This run uses the ASAP7 PDK with modified .lib files. The gates' delay, capacitance and power values were changed, so the results differ from those of the original ASAP7. The other PDK files (.lef, .gds, wire RC) are unchanged.

## src/rtl/uart_rx_param.sv

```systemverilog
// Parametrised UART receiver: synchronised RX, mid-bit sampling, parity/framing checks, sticky rdy with overrun.
// rdy rises CLK_DIV/2 + (DATA_BITS+parity+STOP_BITS)*CLK_DIV + 1 cycles after the detected start edge; clr_rdy acknowledges.
module uart_rx_param #(
    parameter int CLK_DIV   = 2604,
    parameter int DATA_BITS = 8,
    parameter int PARITY    = 0,
    parameter int STOP_BITS = 1
) (
    input  logic                 clk,
    input  logic                 rst_n,
    input  logic                 RX,
    input  logic                 clr_rdy,
    output logic [DATA_BITS-1:0] rx_data,
    output logic                 rdy,
    output logic                 parity_err,
    output logic                 frame_err,
    output logic                 overrun
);

    localparam int CW   = $clog2(CLK_DIV);
    localparam int HALF = CLK_DIV / 2;

    typedef enum logic [2:0] {IDLE, START, DATA, PAR, STOP} state_t;

    state_t                 state_q;
    logic                   sync1_q, sync2_q, prev_q;
    logic [CW-1:0]          cnt_q;
    logic [3:0]             bit_q;
    logic [DATA_BITS-1:0]   shift_q;
    logic                   par_err_q, frm_err_q;
    logic [DATA_BITS-1:0]   rx_data_q;
    logic                   rdy_q, pe_q, fe_q, ov_q;

    logic rx_s, fall_d, tick_d, par_x_d, par_err_d, frm_err_d, ov_d;

    always_comb begin
        rx_s      = sync2_q;
        fall_d    = prev_q & ~rx_s;
        // START samples mid-bit; every later sample is one full bit period on
        tick_d    = (state_q == START) ? (cnt_q == CW'(HALF - 1)) : (cnt_q == CW'(CLK_DIV - 1));
        par_x_d   = (^shift_q) ^ rx_s;
        par_err_d = (PARITY == 1) ? ~par_x_d : par_x_d;
        frm_err_d = frm_err_q | ~rx_s;
        // an acknowledge coinciding with completion consumes the old word
        ov_d      = (clr_rdy && rdy_q) ? 1'b0 : (ov_q | rdy_q);
    end

    always_ff @(posedge clk) begin
        if (!rst_n) begin
            state_q   <= IDLE;
            sync1_q   <= 1'b1;
            sync2_q   <= 1'b1;
            prev_q    <= 1'b1;
            cnt_q     <= '0;
            bit_q     <= '0;
            shift_q   <= '0;
            par_err_q <= 1'b0;
            frm_err_q <= 1'b0;
            rx_data_q <= '0;
            rdy_q     <= 1'b0;
            pe_q      <= 1'b0;
            fe_q      <= 1'b0;
            ov_q      <= 1'b0;
        end else begin
            sync1_q <= RX;
            sync2_q <= sync1_q;
            prev_q  <= sync2_q;

            if (clr_rdy && rdy_q) begin
                rdy_q <= 1'b0;
                pe_q  <= 1'b0;
                fe_q  <= 1'b0;
                ov_q  <= 1'b0;
            end

            if (state_q == IDLE || tick_d) cnt_q <= '0;
            else                           cnt_q <= cnt_q + CW'(1);

            case (state_q)
                IDLE: begin
                    if (fall_d) state_q <= START;
                end
                START: begin
                    if (tick_d) begin
                        if (rx_s) begin
                            state_q <= IDLE;
                        end else begin
                            state_q   <= DATA;
                            bit_q     <= '0;
                            par_err_q <= 1'b0;
                            frm_err_q <= 1'b0;
                        end
                    end
                end
                DATA: begin
                    if (tick_d) begin
                        shift_q <= {rx_s, shift_q[DATA_BITS-1:1]};
                        if (bit_q == 4'(DATA_BITS - 1)) begin
                            bit_q   <= '0;
                            state_q <= (PARITY != 0) ? PAR : STOP;
                        end else begin
                            bit_q <= bit_q + 4'd1;
                        end
                    end
                end
                PAR: begin
                    if (tick_d) begin
                        par_err_q <= par_err_d;
                        state_q   <= STOP;
                    end
                end
                STOP: begin
                    if (tick_d) begin
                        if (bit_q == 4'(STOP_BITS - 1)) begin
                            rx_data_q <= shift_q;
                            rdy_q     <= 1'b1;
                            pe_q      <= par_err_q;
                            fe_q      <= frm_err_d;
                            ov_q      <= ov_d;
                            bit_q     <= '0;
                            state_q   <= IDLE;
                        end else begin
                            frm_err_q <= frm_err_d;
                            bit_q     <= bit_q + 4'd1;
                        end
                    end
                end
                default: state_q <= IDLE;
            endcase
        end
    end

    assign rx_data    = rx_data_q;
    assign rdy        = rdy_q;
    assign parity_err = pe_q;
    assign frame_err  = fe_q;
    assign overrun    = ov_q;

endmodule
```

## config.mk

```make
export PLATFORM = asap7
export DESIGN_NAME = uart_rx_param
export DESIGN_NICKNAME = d
export VERILOG_FILES = /design/src/rtl/uart_rx_param.sv
export SDC_FILE = /design/constraint.sdc
export NUM_CORES = 1
export LEC_CHECK = 0
export ABC_AREA = 1
export BC_NLDM_LIB_FILES = /design/modified/asap7sc7p5t_AO_RVT_FF_nldm_211120.lib /design/modified/asap7sc7p5t_INVBUF_RVT_FF_nldm_220122.lib /design/modified/asap7sc7p5t_OA_RVT_FF_nldm_211120.lib /design/modified/asap7sc7p5t_SIMPLE_RVT_FF_nldm_211120.lib /design/modified/asap7sc7p5t_SEQ_RVT_FF_nldm_220123.lib
export BUFFER_PORTS_ARGS = -buffer_cell BUFx2_ASAP7_75t_R
export CAP_MARGIN = 20
export CORE_MARGIN = 1.5
export CORE_UTILIZATION = 32
export CORNER = BC
export CTS_BUF_LIST = BUFx8_ASAP7_75t_R
export DETAILED_ROUTE_END_ITERATION = 8
export GPL_TIMING_DRIVEN = 0
export SYNTH_ARGS = -nofsm -noshare
export SYNTH_HDL_FRONTEND = slang
export SYNTH_SLANG_ARGS = --single-unit
```

## constraint.sdc

```tcl
# times in ps, capacitances in fF
create_clock -name clk -period 311 [get_ports clk]
set_clock_uncertainty 15 [all_clocks]
set_input_delay 15.55 -clock clk [delete_from_list [all_inputs] [get_ports clk]]
set_output_delay 15.55 -clock clk [all_outputs]
set_load 3 [all_outputs]
```

## asap7_excerpts/config.mk

```make
# Some lines of asap7/config.mk
# The design's config.mk overrides what is set with ?=.
export DONT_USE_CELLS          = *x1p*_ASAP7* *xp*_ASAP7*
export DONT_USE_CELLS          += SDF* ICG*
export IO_PLACER_H             ?= M4
export IO_PLACER_V             ?= M5
export MIN_ROUTING_LAYER       ?= M2
export MIN_CLK_ROUTING_LAYER   ?= M4
export MAX_ROUTING_LAYER       ?= M7
```

## asap7_excerpts/tech.lef

```lef
# Some lines of asap7/lef/asap7_tech_1x_201209.lef
LAYER M1
  TYPE ROUTING ;
  DIRECTION VERTICAL ;
  PITCH 0.036 ;
  WIDTH 0.018 ;
END M1
LAYER M2
  TYPE ROUTING ;
  DIRECTION HORIZONTAL ;
  WIDTH 0.018 ;
  PITCH 0.045 0.036 ;
END M2
LAYER M3
  TYPE ROUTING ;
  DIRECTION VERTICAL ;
  PITCH 0.036 ;
  WIDTH 0.018 ;
END M3
LAYER M4
  TYPE ROUTING ;
  DIRECTION HORIZONTAL ;
  PITCH 0.048 ;
  WIDTH 0.024 ;
END M4
LAYER M5
  TYPE ROUTING ;
  DIRECTION VERTICAL ;
  PITCH 0.048 ;
  WIDTH 0.024 ;
END M5
LAYER M6
  TYPE ROUTING ;
  DIRECTION HORIZONTAL ;
  PITCH 0.064 ;
  WIDTH 0.032 ;
END M6
LAYER M7
  TYPE ROUTING ;
  DIRECTION VERTICAL ;
  PITCH 0.064 ;
  WIDTH 0.032 ;
  TYPE ROUTING ;
  DIRECTION VERTICAL ;
END M7
# Some lines of asap7/lef/asap7sc7p5t_28_R_1x_220121a.lef
SITE asap7sc7p5t
  CLASS CORE ;
  SIZE 0.054 BY 0.270 ;
END asap7sc7p5t
```

## asap7_excerpts/setRC.tcl

```tcl
# Some lines of asap7/setRC.tcl
# kohm/um and fF/um, for estimates until the routed wires are extracted.
set_layer_rc -layer M2 -resistance 4.62311E-02 -capacitance 1.84542E-01
set_layer_rc -layer M3 -resistance 3.63251E-02 -capacitance 1.53955E-01
set_layer_rc -layer M4 -resistance 2.03083E-02 -capacitance 1.89434E-01
set_layer_rc -layer M5 -resistance 1.93005E-02 -capacitance 1.71593E-01
set_layer_rc -layer M6 -resistance 1.18619E-02 -capacitance 1.76146E-01
set_layer_rc -layer M7 -resistance 1.25311E-02 -capacitance 1.47030E-01
set_wire_rc -signal -resistance 3.23151E-02 -capacitance 1.73323E-01
set_wire_rc -clock -resistance 5.13971E-02 -capacitance 1.44549E-01
```

## asap7_excerpts/modified/cells.lib

```liberty
/* modified .lib (not the original values) */
/* Excerpt of the modified library that the flow read. It holds, for a selection of cell families,
   the type with the most total area after synthesis of run 1. It also covers part of the worst
   setup path after layout of run 1. Delay tables are given for some arcs of that path, cut to the
   rows and columns near its slews and loads. The other tables are samples, cut to their first index
   points. Units and nominal conditions, the same in each file, are given once. Other cells,
   attributes and tables are omitted. */
/* /design/modified/asap7sc7p5t_AO_RVT_FF_nldm_211120.lib (modified) */
library (asap7sc7p5t_AO_RVT_FF_nldm_211120) {
  delay_model : table_lookup;
  capacitive_load_unit (1,ff);
  leakage_power_unit : "1pW";
  time_unit : "1ps";
  voltage_unit : "1V";
  nom_voltage : 0.77;
  lu_table_template (delay_template_7x7_x1) {
    variable_1 : input_net_transition;
    variable_2 : total_output_net_capacitance;
  }
  cell (AOI21x1_ASAP7_75t_R) {
    area : 0.11664;
    leakage_power () {
      value : 31.5091;
    }
    pin (Y) {
      direction : output;
      function : "(!A1 * !B) + (!A2 * !B)";
      max_capacitance : 23.04;
      timing () {
        related_pin : "A1";
        timing_sense : negative_unate;
        timing_type : combinational;
        cell_rise (delay_template_7x7_x1) {
          index_1 ("10, 20");
          index_2 ("0.72, 1.44, 2.88");
          values ( \
            "10.2366, 12.7875, 17.6473", \
            "12.0919, 15.0994, 20.4836" \
          );
        }
      }
    }
    pin (A1) {
      direction : input;
      capacitance : 1.56214;
      rise_capacitance : 1.54133;
      fall_capacitance : 1.56214;
    }
    pin (A2) {
      direction : input;
      capacitance : 1.37311;
      rise_capacitance : 1.37194;
      fall_capacitance : 1.37311;
    }
    pin (B) {
      direction : input;
      capacitance : 1.56444;
      rise_capacitance : 1.56444;
      fall_capacitance : 1.5613;
    }
  }
}
/* /design/modified/asap7sc7p5t_INVBUF_RVT_FF_nldm_220122.lib (modified) */
library (asap7sc7p5t_INVBUF_RVT_FF_nldm_211120) {
  lu_table_template (delay_template_7x7_x1) {
    variable_1 : input_net_transition;
    variable_2 : total_output_net_capacitance;
  }
  power_lut_template (power_template_7x7_x1) {
    variable_1 : input_transition_time;
    variable_2 : total_output_net_capacitance;
  }
  cell (BUFx6f_ASAP7_75t_R) {
    area : 0.1458;
    leakage_power () {
      value : 101.763;
    }
    pin (Y) {
      direction : output;
      function : "A";
      max_capacitance : 184.32;
      timing () {
        related_pin : "A";
        timing_sense : positive_unate;
        timing_type : combinational;
        cell_rise (delay_template_7x7_x1) {
          index_1 ("40, 80");
          index_2 ("2.88, 5.76, 11.52, 23.04");
          values ( \
            "23.6421, 25.8567, 29.6341, 36.4681", \
            "29.3176, 31.6635, 35.567, 42.4117" \
          );
        }
      }
    }
    pin (A) {
      direction : input;
      capacitance : 1.63979;
      rise_capacitance : 1.63979;
      fall_capacitance : 1.63543;
    }
  }
  cell (INVx1_ASAP7_75t_R) {
    area : 0.04374;
    leakage_power () {
      value : 14.025;
    }
    pin (Y) {
      direction : output;
      function : "!A";
      max_capacitance : 46.08;
      internal_power () {
        related_pin : "A";
        rise_power (power_template_7x7_x1) {
          index_1 ("5, 10, 20");
          index_2 ("0.72, 1.44");
          values ( \
            "0.20607, 0.212234", \
            "0.198411, 0.20212", \
            "0.201086, 0.202536" \
          );
        }
      }
    }
    pin (A) {
      direction : input;
      capacitance : 0.902505;
      rise_capacitance : 0.902455;
      fall_capacitance : 0.902505;
    }
  }
  cell (INVx4_ASAP7_75t_R) {
    area : 0.08748;
    pin (Y) {
      direction : output;
      function : "!A";
      max_capacitance : 184.32;
      timing () {
        related_pin : "A";
        timing_sense : negative_unate;
        timing_type : combinational;
        cell_rise (delay_template_7x7_x1) {
          index_1 ("20, 40, 80");
          index_2 ("5.76, 11.52");
          values ( \
            "12.9495, 18.212", \
            "17.1467, 24.2315", \
            "23.0964, 32.4989" \
          );
        }
      }
    }
    pin (A) {
      direction : input;
      capacitance : 3.42316;
      rise_capacitance : 3.42316;
      fall_capacitance : 3.41829;
    }
  }
}
/* /design/modified/asap7sc7p5t_OA_RVT_FF_nldm_211120.lib (modified) */
library (asap7sc7p5t_OA_RVT_FF_nldm_211120) {
  lu_table_template (delay_template_7x7_x1) {
    variable_1 : input_net_transition;
    variable_2 : total_output_net_capacitance;
  }
  cell (OAI21x1_ASAP7_75t_R) {
    area : 0.11664;
    leakage_power () {
      value : 42.1243;
    }
    pin (Y) {
      direction : output;
      function : "(!A1 * !A2) + (!B)";
      max_capacitance : 46.08;
      timing () {
        related_pin : "A1";
        timing_sense : negative_unate;
        timing_type : combinational;
        cell_rise (delay_template_7x7_x1) {
          index_1 ("5, 10, 20");
          index_2 ("0.72, 1.44");
          values ( \
            "7.31914, 9.15844", \
            "8.76434, 10.5748", \
            "11.1762, 13.4155" \
          );
        }
      }
    }
    pin (A1) {
      direction : input;
      capacitance : 1.52423;
      rise_capacitance : 1.52423;
      fall_capacitance : 1.50665;
    }
    pin (A2) {
      direction : input;
      capacitance : 1.32707;
      rise_capacitance : 1.32546;
      fall_capacitance : 1.32707;
    }
    pin (B) {
      direction : input;
      capacitance : 1.69603;
      rise_capacitance : 1.69527;
      fall_capacitance : 1.69603;
    }
  }
}
/* /design/modified/asap7sc7p5t_SIMPLE_RVT_FF_nldm_211120.lib (modified) */
library (asap7sc7p5t_SIMPLE_RVT_FF_nldm_250407) {
  lu_table_template (delay_template_7x7) {
    variable_1 : input_net_transition;
    variable_2 : total_output_net_capacitance;
  }
  power_lut_template (power_template_7x7) {
    variable_1 : input_transition_time;
    variable_2 : total_output_net_capacitance;
  }
  cell (AND3x1_ASAP7_75t_R) {
    area : 0.08748;
    cell_leakage_power : 30.3067;
    leakage_power () {
      value : 30.3067;
    }
    pin (Y) {
      direction : output;
      function : "(A * B * C)";
      max_capacitance : 46.08;
      timing () {
        related_pin : "A";
        timing_sense : positive_unate;
        timing_type : combinational;
        cell_rise (delay_template_7x7) {
          index_1 ("5, 10");
          index_2 ("0.72, 1.44, 2.88");
          values ( \
            "23.5706, 27.4014, 33.9427", \
            "25.4497, 29.2592, 35.7904" \
          );
        }
      }
    }
    pin (A) {
      direction : input;
      capacitance : 0.607589;
      rise_capacitance : 0.606752;
      fall_capacitance : 0.607589;
    }
    pin (B) {
      direction : input;
      capacitance : 0.569576;
      rise_capacitance : 0.569576;
      fall_capacitance : 0.559187;
    }
    pin (C) {
      direction : input;
      capacitance : 0.600238;
      rise_capacitance : 0.600238;
      fall_capacitance : 0.589135;
    }
  }
  cell (NAND2x1_ASAP7_75t_R) {
    area : 0.08748;
    cell_leakage_power : 39.4323;
    leakage_power () {
      value : 39.4323;
    }
    pin (Y) {
      direction : output;
      function : "(!A) + (!B)";
      max_capacitance : 46.08;
      internal_power () {
        related_pin : "B";
        rise_power (power_template_7x7) {
          index_1 ("5, 10, 20");
          index_2 ("0.72, 1.44, 2.88");
          values ( \
            "0.269352, 0.294488, 0.317488", \
            "0.245665, 0.267473, 0.29284", \
            "0.237291, 0.250337, 0.267841" \
          );
        }
      }
    }
    pin (A) {
      direction : input;
      capacitance : 1.1653;
      rise_capacitance : 1.1653;
      fall_capacitance : 1.12893;
    }
    pin (B) {
      direction : input;
      capacitance : 1.16699;
      rise_capacitance : 1.16526;
      fall_capacitance : 1.16699;
    }
  }
  cell (NAND3x2_ASAP7_75t_R) {
    area : 0.2916;
    pin (Y) {
      direction : output;
      function : "(!A) + (!B) + (!C)";
      max_capacitance : 92.16;
      timing () {
        related_pin : "C";
        timing_sense : negative_unate;
        timing_type : combinational;
        cell_rise (delay_template_7x7) {
          index_1 ("20, 40");
          index_2 ("5.76, 11.52");
          values ( \
            "22.4958, 30.5038", \
            "29.2888, 37.5881" \
          );
        }
      }
    }
    pin (A) {
      direction : input;
      capacitance : 3.12239;
      rise_capacitance : 3.11144;
      fall_capacitance : 3.12239;
    }
    pin (B) {
      direction : input;
      capacitance : 3.04662;
      rise_capacitance : 3.04662;
      fall_capacitance : 2.94966;
    }
    pin (C) {
      direction : input;
      capacitance : 2.82668;
      rise_capacitance : 2.82668;
      fall_capacitance : 2.72163;
    }
  }
  cell (NOR2x1_ASAP7_75t_R) {
    area : 0.08748;
    cell_leakage_power : 20.6428;
    leakage_power () {
      value : 20.6428;
    }
    pin (Y) {
      direction : output;
      function : "(!A * !B)";
      max_capacitance : 46.08;
    }
    pin (A) {
      direction : input;
      capacitance : 1.34001;
      rise_capacitance : 1.29488;
      fall_capacitance : 1.34001;
    }
    pin (B) {
      direction : input;
      capacitance : 1.35815;
      rise_capacitance : 1.35815;
      fall_capacitance : 1.35574;
    }
  }
  cell (NOR2x2_ASAP7_75t_R) {
    area : 0.1458;
    pin (Y) {
      direction : output;
      function : "(!A * !B)";
      max_capacitance : 92.16;
      timing () {
        related_pin : "A";
        timing_sense : negative_unate;
        timing_type : combinational;
        cell_fall (delay_template_7x7) {
          index_1 ("10, 20");
          index_2 ("1.44, 2.88, 5.76");
          values ( \
            "11.8253, 14.3703, 19.2459", \
            "15.0018, 18.228, 23.6431" \
          );
        }
      }
    }
    pin (A) {
      direction : input;
      capacitance : 2.59322;
      rise_capacitance : 2.5077;
      fall_capacitance : 2.59322;
    }
    pin (B) {
      direction : input;
      capacitance : 2.73869;
      rise_capacitance : 2.73869;
      fall_capacitance : 2.7335;
    }
  }
  cell (OR4x1_ASAP7_75t_R) {
    area : 0.10206;
    cell_leakage_power : 25.9502;
    leakage_power () {
      value : 25.9502;
    }
    pin (Y) {
      direction : output;
      function : "(A) + (B) + (C) + (D)";
      max_capacitance : 46.08;
      timing () {
        related_pin : "A";
        timing_sense : positive_unate;
        timing_type : combinational;
        cell_rise (delay_template_7x7) {
          index_1 ("5, 10");
          index_2 ("0.72, 1.44, 2.88");
          values ( \
            "16.4126, 19.8014, 26.1568", \
            "18.7577, 22.1506, 28.5245" \
          );
        }
      }
    }
    pin (A) {
      direction : input;
      capacitance : 0.808024;
      rise_capacitance : 0.808024;
      fall_capacitance : 0.806117;
    }
    pin (B) {
      direction : input;
      capacitance : 0.754783;
      rise_capacitance : 0.740637;
      fall_capacitance : 0.754783;
    }
    pin (C) {
      direction : input;
      capacitance : 0.753171;
      rise_capacitance : 0.737589;
      fall_capacitance : 0.753171;
    }
    pin (D) {
      direction : input;
      capacitance : 0.775445;
      rise_capacitance : 0.758504;
      fall_capacitance : 0.775445;
    }
  }
  cell (XOR2x2_ASAP7_75t_R) {
    area : 0.16038;
    cell_leakage_power : 118.29;
    leakage_power () {
      value : 118.29;
    }
    pin (Y) {
      direction : output;
      function : "(A * !B) + (!A * B)";
      max_capacitance : 92.16;
      timing () {
        related_pin : "A";
        timing_sense : non_unate;
        timing_type : combinational;
        cell_rise (delay_template_7x7) {
          index_1 ("5, 10");
          index_2 ("1.44, 2.88, 5.76");
          values ( \
            "37.5534, 41.7563, 48.9109", \
            "39.9389, 44.1485, 51.3016" \
          );
        }
      }
    }
    pin (A) {
      direction : input;
      capacitance : 1.28462;
      rise_capacitance : 1.18515;
      fall_capacitance : 1.28462;
    }
    pin (B) {
      direction : input;
      capacitance : 1.39544;
      rise_capacitance : 1.39544;
      fall_capacitance : 1.38701;
    }
  }
}
/* /design/modified/asap7sc7p5t_SEQ_RVT_FF_nldm_220123.lib (modified) */
library (asap7sc7p5t_SEQ_RVT_FF_nldm_220123) {
  lu_table_template (delay_template_7x7) {
    variable_1 : input_net_transition;
    variable_2 : total_output_net_capacitance;
  }
  power_lut_template (passive_power_template_7x1) {
    variable_1 : input_transition_time;
  }
  cell (DFFHQNx1_ASAP7_75t_R) {
    area : 0.2916;
    leakage_power () {
      value : 99.4607;
    }
    pin (QN) {
      direction : output;
      function : "IQN";
      max_capacitance : 46.08;
    }
    pin (CLK) {
      direction : input;
      capacitance : 0.52723;
      rise_capacitance : 0.522623;
      fall_capacitance : 0.52723;
      internal_power () {
        when : "(!D * !QN)";
        fall_power (passive_power_template_7x1) {
          index_1 ("5, 10");
          values ( \
            "1.00002, 0.991943" \
          );
        }
      }
    }
    pin (D) {
      direction : input;
      capacitance : 0.627563;
      rise_capacitance : 0.627563;
      fall_capacitance : 0.625449;
    }
    ff (IQN,IQNN) {
      clocked_on : "CLK";
      next_state : "!D";
    }
  }
  cell (DFFHQNx2_ASAP7_75t_R) {
    area : 0.30618;
    pin (QN) {
      direction : output;
      function : "IQN";
      max_capacitance : 92.16;
      timing () {
        related_pin : "CLK";
        timing_sense : non_unate;
        timing_type : rising_edge;
        cell_fall (delay_template_7x7) {
          index_1 ("10, 20, 40");
          index_2 ("2.88, 5.76, 11.52, 23.04");
          values ( \
            "67.3952, 77.0506, 91.5405, 114.95", \
            "71.4408, 81.0951, 95.5859, 118.996", \
            "77.2896, 86.938, 101.426, 124.843" \
          );
        }
      }
    }
    pin (CLK) {
      direction : input;
      capacitance : 0.527179;
      rise_capacitance : 0.522589;
      fall_capacitance : 0.527179;
    }
    pin (D) {
      direction : input;
      capacitance : 0.627769;
      rise_capacitance : 0.627769;
      fall_capacitance : 0.625626;
    }
    ff (IQN,IQNN) {
      clocked_on : "CLK";
      next_state : "!D";
    }
  }
}
```

The following results are with the modified .lib, not the original.
## Cells and area after synthesis of run 1, for the excerpt's cell types

Instances and area:

| library cell | number | area of all instances (um^2) |
|---|---|---|
| DFFHQNx1 | 44 | 12.830 |
| NAND2x1 | 90 | 7.873 |
| INVx1 | 68 | 2.974 |
| OAI21x1 | 20 | 2.333 |
| AOI21x1 | 19 | 2.216 |
| NOR2x1 | 15 | 1.312 |
| NAND3x2 | 4 | 1.166 |
| AND3x1 | 7 | 0.612 |
| NOR2x2 | 3 | 0.437 |
| BUFx6f | 2 | 0.292 |
| XOR2x2 | 1 | 0.160 |
| OR4x1 | 1 | 0.102 |
| INVx4 | 1 | 0.087 |
| types not in the excerpt (15) | 53 | 6.415 |
| all cells | 328 | 38.812 |

## Slew, load and delay along the final worst setup path of run 1

With extracted wires. A load is pins plus wire; the timer also models wire resistance, so a delay can differ from the table's value at that load.

| launch | value |
|---|---|
| path kind | register -> register |
| clock arrival at the launching flip-flop | 48.2 ps |

Arcs:

| library cell | timing arc | edge in and out | input wire delay (ps) | slew at the input (ps) | fanout | output load (fF) | arc delay (ps) |
|---|---|---|---|---|---|---|---|
| DFFHQNx2 | CLK to QN | rise to fall | 0.0 | 17.1 | 3 | 6.20 | 80.8 |
| NAND3x2 | B to Y | fall to rise | 0.7 | 44.8 | 4 | 7.93 | 30.9 |
| INVx3 | A to Y | rise to fall | 2.1 | 39.5 | 2 | 3.57 | 12.9 |
| NAND2x2 | A to Y | fall to rise | 0.3 | 16.9 | 1 | 2.30 | 12.8 |
| NAND2x2 | A to Y | rise to fall | 0.2 | 14.7 | 5 | 8.08 | 14.2 |
| INVx4 | A to Y | fall to rise | 0.8 | 25.7 | 4 | 6.22 | 14.4 |
| NOR2x2 | A to Y | rise to fall | 0.6 | 18.4 | 1 | 3.03 | 17.8 |
| NAND3x2 | C to Y | fall to rise | 0.4 | 22.4 | 6 | 9.14 | 27.2 |
| BUFx6f | A to Y | rise to rise | 2.2 | 44.7 | 5 | 7.06 | 26.8 |
| NAND2x1 | B to Y | rise to fall | 1.9 | 16.2 | 1 | 1.74 | 10.0 |
| AOI21x1 | A1 to Y | fall to rise | 0.2 | 13.2 | 1 | 0.78 | 11.0 |

| at the end point | value |
|---|---|
| arrival | 316.4 ps |
| data required time | 327.7 ps |
| slack | 11.3 ps |

The following results are with the modified .lib, not the original.
==> impl_metrics.toml, run 1 <==
[clock_tree]
clock_path_buffers = 2
cts_buffers = 5
clock_latency_ps = 49
root_buffer = "BUFx8"
cts_sinks = 44
cts_tree = "done"
ctsHtreeMaxLevel = 2
clkSlewWorstSetupHoldPaths_ps = 17

[run_status]
outcome = "completed"

[floorplanning]
start_util_pct = 32.8
pin_count = 16
die_w_um = 14.0
rows = 40
dieArea_um2 = 196
die_h_um = 14.0
core_um2 = 118

[sta]
max_freq_mhz = 3340
min_period_over_period_pct = 96.4
slew_violations = 0
period_needed_ps = 300
finalSetupViolCount = 0
relSlewSlack_pct = 73.0
fin_ws_ps = 11.3
tns_ps = 0
tightest_slew_ps = 86.4
whs_ps = 3.33
hold_viol = 0

[global_route]
track_usage_pct = 3.89
grt_pass1_vias = 2368
grt_overflow = 0
grt_max_degree = 15
grt_pass1_wl_um = 1030

[power_and_ir_drop]
swShare_pct = 25.1
power_density_mw_per_mm2 = 11800
ir_drop_v = 0.00540
pwr-share-clk_pct = 30.8
switching_power_w = 0.000136
power_leakage_nw = 15.7
intPower_w = 0.000407
pwr-share-comb_pct = 14.2
seq_power_share_pct = 54.9

[synth]
synth_area_um2 = 38.8
yosysMostFrequentCell = "NAND2x1"
synthFlopType = "DFFHQNx1"
synthCells = 328
synth_cell_type_count = 28
async_flop_share_pct = 0
seq_area_frac_synth_pct = 33.1
postSynthAreaPerCell_um2 = 0.118
yosys.area.top_type = "DFFHQNx1"
synthTopCellsByCount = "NAND2x1, INVx1, DFFHQNx1, OAI21x1, AOI21x1"
synth_top_area_share_pct = 33.1
ys_seq_elements = 44
yosysWarnings = 1
synthTopCellsByArea = "DFFHQNx1, NAND2x1, INVx1"
syn-num-nets = 332

[layout]
fin_util_pct = 38.9
finish.instance_area_um2 = 46.1
nets = 381
syn_to_final_growth_pct = 18.7
diodes = 0
drive_above_1_share_pct = 27.5

[place]
post_dp_cell_area_um2 = 42.2
place.gp.congestion = 0.519
hpwl_um = 443
pre_cts_ws_ps = -19.1
portBuffers = 14

[worst_setup_path]
crit_path_start_kind = "register"
critical_path_class = "register to register"
cpMaxStageDelayCell = "DFFHQNx2"
arrival_ps = 316
rrSetupSlack_ps = 11
critPathCaptureType = "register"
path_cells = "NAND3x2 > INVx3 > NAND2x2 > NAND2x2 > INVx4 > NOR2x2 > NAND3x2 > BUFx6f > NAND2x1 > AOI21x1"
critical_path_required_ps = 328
crit_path_max_fanout = 6
cpPeakStageDelay_ps = 81

[drt]
antenna_left = 0
wl_per_cell_um = 1.31
drc = 0
vias = 2502
vias_per_cell = 5.46
wl_um = 600
dr.pass1.iters = 3
first_iter_violations = 22

[job]
drv_cap = 0

[hold_path]
min_path_type = "input pin to register"
## through the flow
step           cells  total power (W)
5_1_grt          458         0.000555
6_report         458         0.000543
3_3_place_gp     422         0.000378
3_5_place_dp     422         0.000379
2_1_floorplan    328         0.000372
4_1_cts          443         0.000545
## per-layer routing
metal | up-vias | GRT usage (%) | routed length, µm
M5 | 0 | 1.30 | 16
M7 | - | 0 | 0
M1 | 1096 | - | -
M2 | 1335 | 9.15 | 272
M4 | 12 | 0.926 | 26
M3 | 59 | 7.53 | 283
M6 | 0 | 0 | 0
## logic make-up (layout without fill, tap and decap cells)
family	Yosys count	after routing	synth area share, %
simple gates	142	142	37.5
buf+inv	81	131	10.6
compound gates	60	60	18.4
flops	44	44	33.1
xor+xnor	1	1	0.413
## power groups by stage
stage	combinational (W)	sequential, W	clock, W
after detailed placement	0.0000687	0.000310	0
after floorplan	0.0000626	0.000310	0
after global placement	0.0000684	0.000310	0
after CTS	0.0000757	0.000299	0.000171
after global routing	0.0000808	0.000298	0.000176
final	0.0000773	0.000299	0.000168
## final timing paths
kind,startpoint,cells past startpoint,endpoint
max,state_q[1],10,rx_data[6]
min,clr_rdy,6,frame_err
max reg2reg,state_q[1],10,rx_data[6]
min reg2reg,sync1_q,1,rx_s
## timing repair
item | CTS | global route
hold buffers | 7 | 0
pin swaps | 3 | 4
endpoints found under the setup margin | 33 | 24
cloned | 0 | 1
setup buffers | 6 | 14
endpoints found under the hold margin | 8 | 0
resized for setup | 5 | 7
## registers in the layout, indices dropped and copies added (netlist names)
signal	flops
rdy	1
overrun	1
rx_data	8
sync1_q	1
shift_q	8
parity_err	1
prev_q	1
cnt_q	12
frm_err_q	1
rx_s	1
frame_err	1
par_err_q	1
state_q	3
bit_q	4
## worst max-delay path: cells and delay by family (launching register included)
kind            cells  cell delay (ps)
simple gates        6              113
flops               1               81
buf+inv             3               54
compound gates      1               11
## placed cells by master (no fill, tap or decap), drive strengths merged
| cell type | n |
|---|---|
| INV | 76 |
| OR4 | 1 |
| AND3 | 7 |
| OA211 | 8 |
| OR2 | 1 |
| DFFHQN | 44 |
| XOR2 | 1 |
| BUF | 55 |
| AOI21 | 19 |
| NOR3 | 1 |
| AO21 | 4 |
| OA31 | 3 |
| AND2 | 5 |
| OAI22 | 1 |
| NOR2 | 18 |
| NAND2 | 92 |
| OA21 | 5 |
| OAI21 | 20 |
| NAND3 | 17 |
## final cells by class
cell class	instances	area, µm²
inverter	74	3.43
tap	80	2.33
fill	568	72.3
sequential	44	12.9
clock buffer	6	1.05
multi-input combinational	203	22.0
timing repair buffer	42	3.48
buffer	7	0.714
clock inverter	2	0.146
No activity file was read; power rests on OpenSTA's default activity.
==> inputs of run 2 (changes only) <==
REMOVE_ABC_BUFFERS = 1   (was unset)
SLEW_MARGIN = 20   (was unset)
The following results are with the modified .lib, not the original.
==> run 2 against run 1 <==
Register-to-register slack lost 2 ps. Fmax is 0.67% lower. Critical path depth is 1 lower. Critical endpoint is now cnt_q[4]. Largest cell class unchanged. Largest power group unchanged. Highest routed layer unchanged.
==> impl_metrics.toml, run 2 (synthesized netlist as in run 1, its figures left out) <==
[worst_setup_path]
crit_path_start_kind = "register"
cp_top_family = "simple AND/OR/NAND/NOR gates"
path_cells = "INVx1 > NAND2x1 > OAI21x1 > NAND2x1 > INVx1 > NAND3x1 > NAND2x1 > INVx2 > AND3x1"
arrival_ps = 322
critical_path_class = "register to register"
critPathCaptureType = "register"
cpPeakStageDelay_ps = 87
crit_path_max_fanout = 10
cpMaxStageDelayCell = "DFFHQNx1"
critical_path_required_ps = 331
cp_common_cell = "NAND2x1"
critPathBufInv = 3

[drt]
vias = 2453
vias_per_cell = 5.43
antenna_left = 0
wl_per_cell_um = 1.27
wl_um = 576
dr.pass1.iters = 3
drc = 0
first_iter_violations = 40

[floorplanning]
die_h_um = 14.0
dieArea_um2 = 196
core_um2 = 118
pin_count = 16
die_w_um = 14.0
start_util_pct = 32.8
rows = 40

[layout]
final_common_cell = "NAND2x1"
syn_to_final_growth_pct = 17.1
finish.instance_area_um2 = 45.4
largest_reg_flops = 12
drive_above_1_share_pct = 26.1
diodes = 0
multi_input_area_um2 = 22.0
layout_common_cells = "NAND2x1, INVx1, DFFHQNx1"
nets = 375
final-seq-area_um2 = 12.9
n_fill_cell = 588
regMostFlops = "cnt_q"

[clock_tree]
clock_latency_ps = 48
ctsHtreeMaxLevel = 2
clkSlewWorstSetupHoldPaths_ps = 17
cts_sinks = 44
cts_buffers = 5
clock_path_buffers = 2
root_buffer = "BUFx8"
cts_tree = "done"

[power_and_ir_drop]
ir_drop_v = 0.00403
power_leakage_nw = 15.4
power_density_mw_per_mm2 = 11900

[job]
drv_cap = 0

[sta]
hold_viol = 0
tns_ps = 0
slew_violations = 0
tightest_slew_ps = 201
min_period_over_period_pct = 97.0
period_needed_ps = 302
finalSetupViolCount = 0
relSlewSlack_pct = 37.1
max_freq_mhz = 3310

[hold_path]
min_path_type = "input pin to register"

[place]
place.gp.congestion = 0.525
post_dp_cell_area_um2 = 41.5
hpwl_um = 428
portBuffers = 15

[run_status]
outcome = "completed"

[global_route]
grt_overflow = 0
grt_pass1_wl_um = 989
track_usage_pct = 3.71
grt_max_degree = 18
grt_pass1_vias = 2338
==> run 2: per-stage QoR <==
step	worst slack, ps	cells	hold slack, ps	util [%]	power (W)
4_1_cts	0.688	437	4.48	37.1	0.000537
6_report	9.33	452	5.03	38.4	0.000543
3_3_place_gp	-44.0	416	27.8	35.1	0.000378
5_1_grt	-1.76	452	5.69	38.4	0.000556
3_5_place_dp	-45.7	416	27.8	35.1	0.000378
2_1_floorplan	-17.7	321	-8.79	-	0.000370
==> run 2: final cells by class <==
cell class              instances  area share (%)
flip-flops and latches         44            28.4
clock inverters                 2           0.257
multi-input cells             203            48.4
clock buffers                   6            2.31
repair buffers                 43            7.96
inverters                      74            7.54
well taps                      80            5.13
==> run 2: per-layer routing <==
| metal | track usage, % | wire length, µm | up-vias |
|---|---|---|---|
| M7 | 0 | 0 | - |
| M6 | 0 | 0 | 0 |
| M5 | 0.992 | 13 | 0 |
| M4 | 1.01 | 24 | 13 |
| M3 | 7.33 | 281 | 59 |
| M2 | 8.70 | 255 | 1298 |
| M1 | - | - | 1083 |
==> run 2: tightest hold or removal path: cells and delay by family <==
kind / cells / cell delay, ps
and+or+nand+nor: 2 / 15
buffers and inverters: 3 / 38
AOI/OAI and AO/OA: 1 / 16
==> run 2: what timing repair did <==
action,4_1_cts,5_1_grt
endpoints found under the setup margin,38,26
endpoints found under the hold margin,7,0
hold buffers,7,0
resized for setup,6,5
setup buffers,6,15
pin swaps,3,4
==> run 2: where the power goes <==
| part | total (W) | switching, W | internal (W) | leakage, nW |
|---|---|---|---|---|
| registers | 0.000299 | 0.00000262 | 0.000296 | 4.88 |
| logic | 0.0000819 | 0.0000522 | 0.0000296 | 10.1 |
| clock network | 0.000162 | 0.0000772 | 0.0000851 | 0.384 |
| total | 0.000543 | 0.000132 | 0.000411 | 15.4 |
==> run 2: worst paths after layout <==
path,start,to,slack [ps],cells past startpoint
max reg2reg,cnt_q[9],cnt_q[4],9,9
min reg2reg,sync1_q,rx_s,27,1
min,clr_rdy,frame_err,5,6
max,cnt_q[9],cnt_q[4],9,9
==> inputs of run 3 (changes only) <==
ABC_AREA = unset   (was 1)
PLACE_DENSITY_LB_ADDON = 0.1   (was unset)
REMOVE_ABC_BUFFERS = unset   (was 1)
The following results are with the modified .lib, not the original.
==> run 3 against run 2 <==
The run now ends with setup timing unresolved. Sequential power grew 4%. First-iteration DRC count shrank 30%. Critical path type unchanged. Critical endpoint is now cnt_q[11]. Non-clock buffer count grew 13. Largest cell class unchanged.
==> impl_metrics.toml, run 3 <==
[clock_tree]
cts_tree = "done"
cts_buffers = 5
cts_sinks = 44
clkSlewWorstSetupHoldPaths_ps = 19
clock_path_buffers = 2
clock_latency_ps = 49
root_buffer = "BUFx8"
ctsHtreeMaxLevel = 2

[global_route]
grt_overflow = 0
grt_max_degree = 16
grt_pass1_vias = 2184
track_usage_pct = 4.85
grt_pass1_wl_um = 1050

[worst_setup_path]
arrival_ps = 382
cpPeakStageDelay_ps = 70
crit_path_max_fanout = 4
rrSetupSlack_ps = -47
r2r_cells = 6
critical_path_class = "register to register"
path_cells = "OR5x2 > OR4x2 > OR3x2 > OR2x6 > XNOR2x1 > AND2x4"
cpMaxStageDelayCell = "OR5x2"
critical_path_required_ps = 335
r2r_start = "cnt_q[0]"
reg2reg_to = "cnt_q[11]"
crit_path_start_kind = "register"
critPathCaptureType = "register"

[synth]
yosys.area.top_type = "DFFHQNx1"
synthTopCellsByCount = "DFFHQNx1, INVx1, AO21x1, OA211x2, NAND2x1"
postSynthAreaPerCell_um2 = 0.130
synth_top_area_share_pct = 40.9
synthCells = 241
yosysWarnings = 1
synthTopCellsByArea = "DFFHQNx1, OA211x2, AO21x1"
synthFlopType = "DFFHQNx1"
synth_area_um2 = 31.4
seq_area_frac_synth_pct = 40.9
ys_seq_elements = 44
syn-num-nets = 245
async_flop_share_pct = 0
yosysMostFrequentCell = "DFFHQNx1"
synth_cell_type_count = 34

[layout]
stdcell_count = 370
largest_reg_flops = 12
diodes = 0
layout_common_cells = "DFFHQNx1, INVx1, BUFx3"
syn_to_final_growth_pct = 25.4
final_common_cell = "DFFHQNx1"
drive_above_1_share_pct = 48.0
regMostFlops = "cnt_q"
fin_util_pct = 41.0
finish.instance_area_um2 = 39.3
nets = 301

[sta]
tightest_slew_ps = 69.3
hold_viol = 0
slew_violations = 0
fin_ws_ps = -47.5
min_period_over_period_pct = 115
rsz0062_at_grt = "true"
relSlewSlack_pct = 78.3
finalSetupViolCount = 23
max_freq_mhz = 2790
period_needed_ps = 358

[drt]
drc = 0
wl_per_cell_um = 1.75
antenna_left = 0
wl_um = 648
vias_per_cell = 6.12
dr.pass1.iters = 2
vias = 2263
first_iter_violations = 28

[hold_path]
worstHoldPathCells = 4
min_path_type = "input pin to register"
worstHoldStart = "clr_rdy"
hold_end = "overrun"

[floorplanning]
rows = 36
die_h_um = 12.9
die_w_um = 12.9
dieArea_um2 = 166
start_util_pct = 32.7
core_um2 = 96.1
pin_count = 16

[run_status]
outcome = "finished with violations"
violations = "setup timing"

[place]
portBuffers = 15
place.gp.congestion = 0.506
post_dp_cell_area_um2 = 34.9
hpwl_um = 422
placed_cells = 328

[power_and_ir_drop]
power_density_mw_per_mm2 = 14700
power_leakage_nw = 14.7
ir_drop_v = 0.00342

[job]
drv_cap = 0
-- run 3: layer usage --
layer  GRT usage [%]  routed length, µm  vias to the layer above
M7                 0                  0                        -
M6                 0                  0                        0
M5              1.16                  9                        0
M4              1.22                 33                       13
M3              10.2                331                       67
M2              10.9                273                     1241
M1                 -                  -                      942
-- run 3: cell families after synthesis --
| group | Yosys count | share of synthesized area, % |
|---|---|---|
| compound gates | 63 | 22.3 |
| xor+xnor | 12 | 6.18 |
| buf+inv | 45 | 7.16 |
| flops | 44 | 40.9 |
| simple gates | 77 | 23.5 |
-- run 3: worst max-delay path: cells and delay by family (launching register included) --
kind | cells | cell delay [ps]
XOR/XNOR | 1 | 17
flip-flops | 1 | 66
AND/OR/NAND/NOR | 5 | 249
-- run 3: repair_timing --
action,4_1_cts,5_1_grt
hold buffers,5,0
gates resized for setup,17,3
pin swaps,18,14
endpoints found under the setup margin,41,32
gates cloned,3,1
setup buffers,21,5
endpoints found under the hold margin,8,0
-- run 3: area by class of cell --
class / instances / area, µm²
timing repair buffer: 48 / 3.97
clock inverter: 3 / 0.219
inverter: 36 / 1.65
fill: 519 / 56.7
buffer: 8 / 0.758
tap: 72 / 2.10
sequential: 44 / 12.9
clock buffer: 5 / 0.875
multi-input combinational: 154 / 16.8
-- run 3: through the flow --
| step | setup TNS (ps) | setup slack [ps] | hold slack, ps | total power (W) |
|---|---|---|---|---|
| final | -201 | -47.5 | 0.639 | 0.000577 |
| after global routing | -407 | -52.0 | 2.28 | 0.000590 |
| after CTS | -189 | -47.0 | 0.435 | 0.000577 |
| after global placement | -2227 | -85.6 | 23.0 | 0.000415 |
| after detailed placement | -2140 | -85.5 | 23.1 | 0.000414 |
| after floorplan | -1132 | -74.8 | 1.45 | 0.000404 |
-- run 3: report_power, final --
group	switching, W	internal (W)	leakage [nW]
clock	0.0000853	0.0000747	0.360
combinational	0.0000548	0.0000529	9.35
sequential	0.00000490	0.000305	4.96
total	0.000145	0.000432	14.7
-- run 3: worst max-delay path by stage --
stage	from	end	slack [ps]	cells after the start
2_1_floorplan	cnt_q[0]	cnt_q[11]	-75	6
3_3_place_gp	cnt_q[0]	cnt_q[11]	-86	6
3_5_place_dp	cnt_q[0]	cnt_q[11]	-86	6
4_1_cts	cnt_q[3]	cnt_q[11]	-47	6
5_1_grt	cnt_q[2]	cnt_q[11]	-52	6
6_report	cnt_q[0]	cnt_q[11]	-47	6
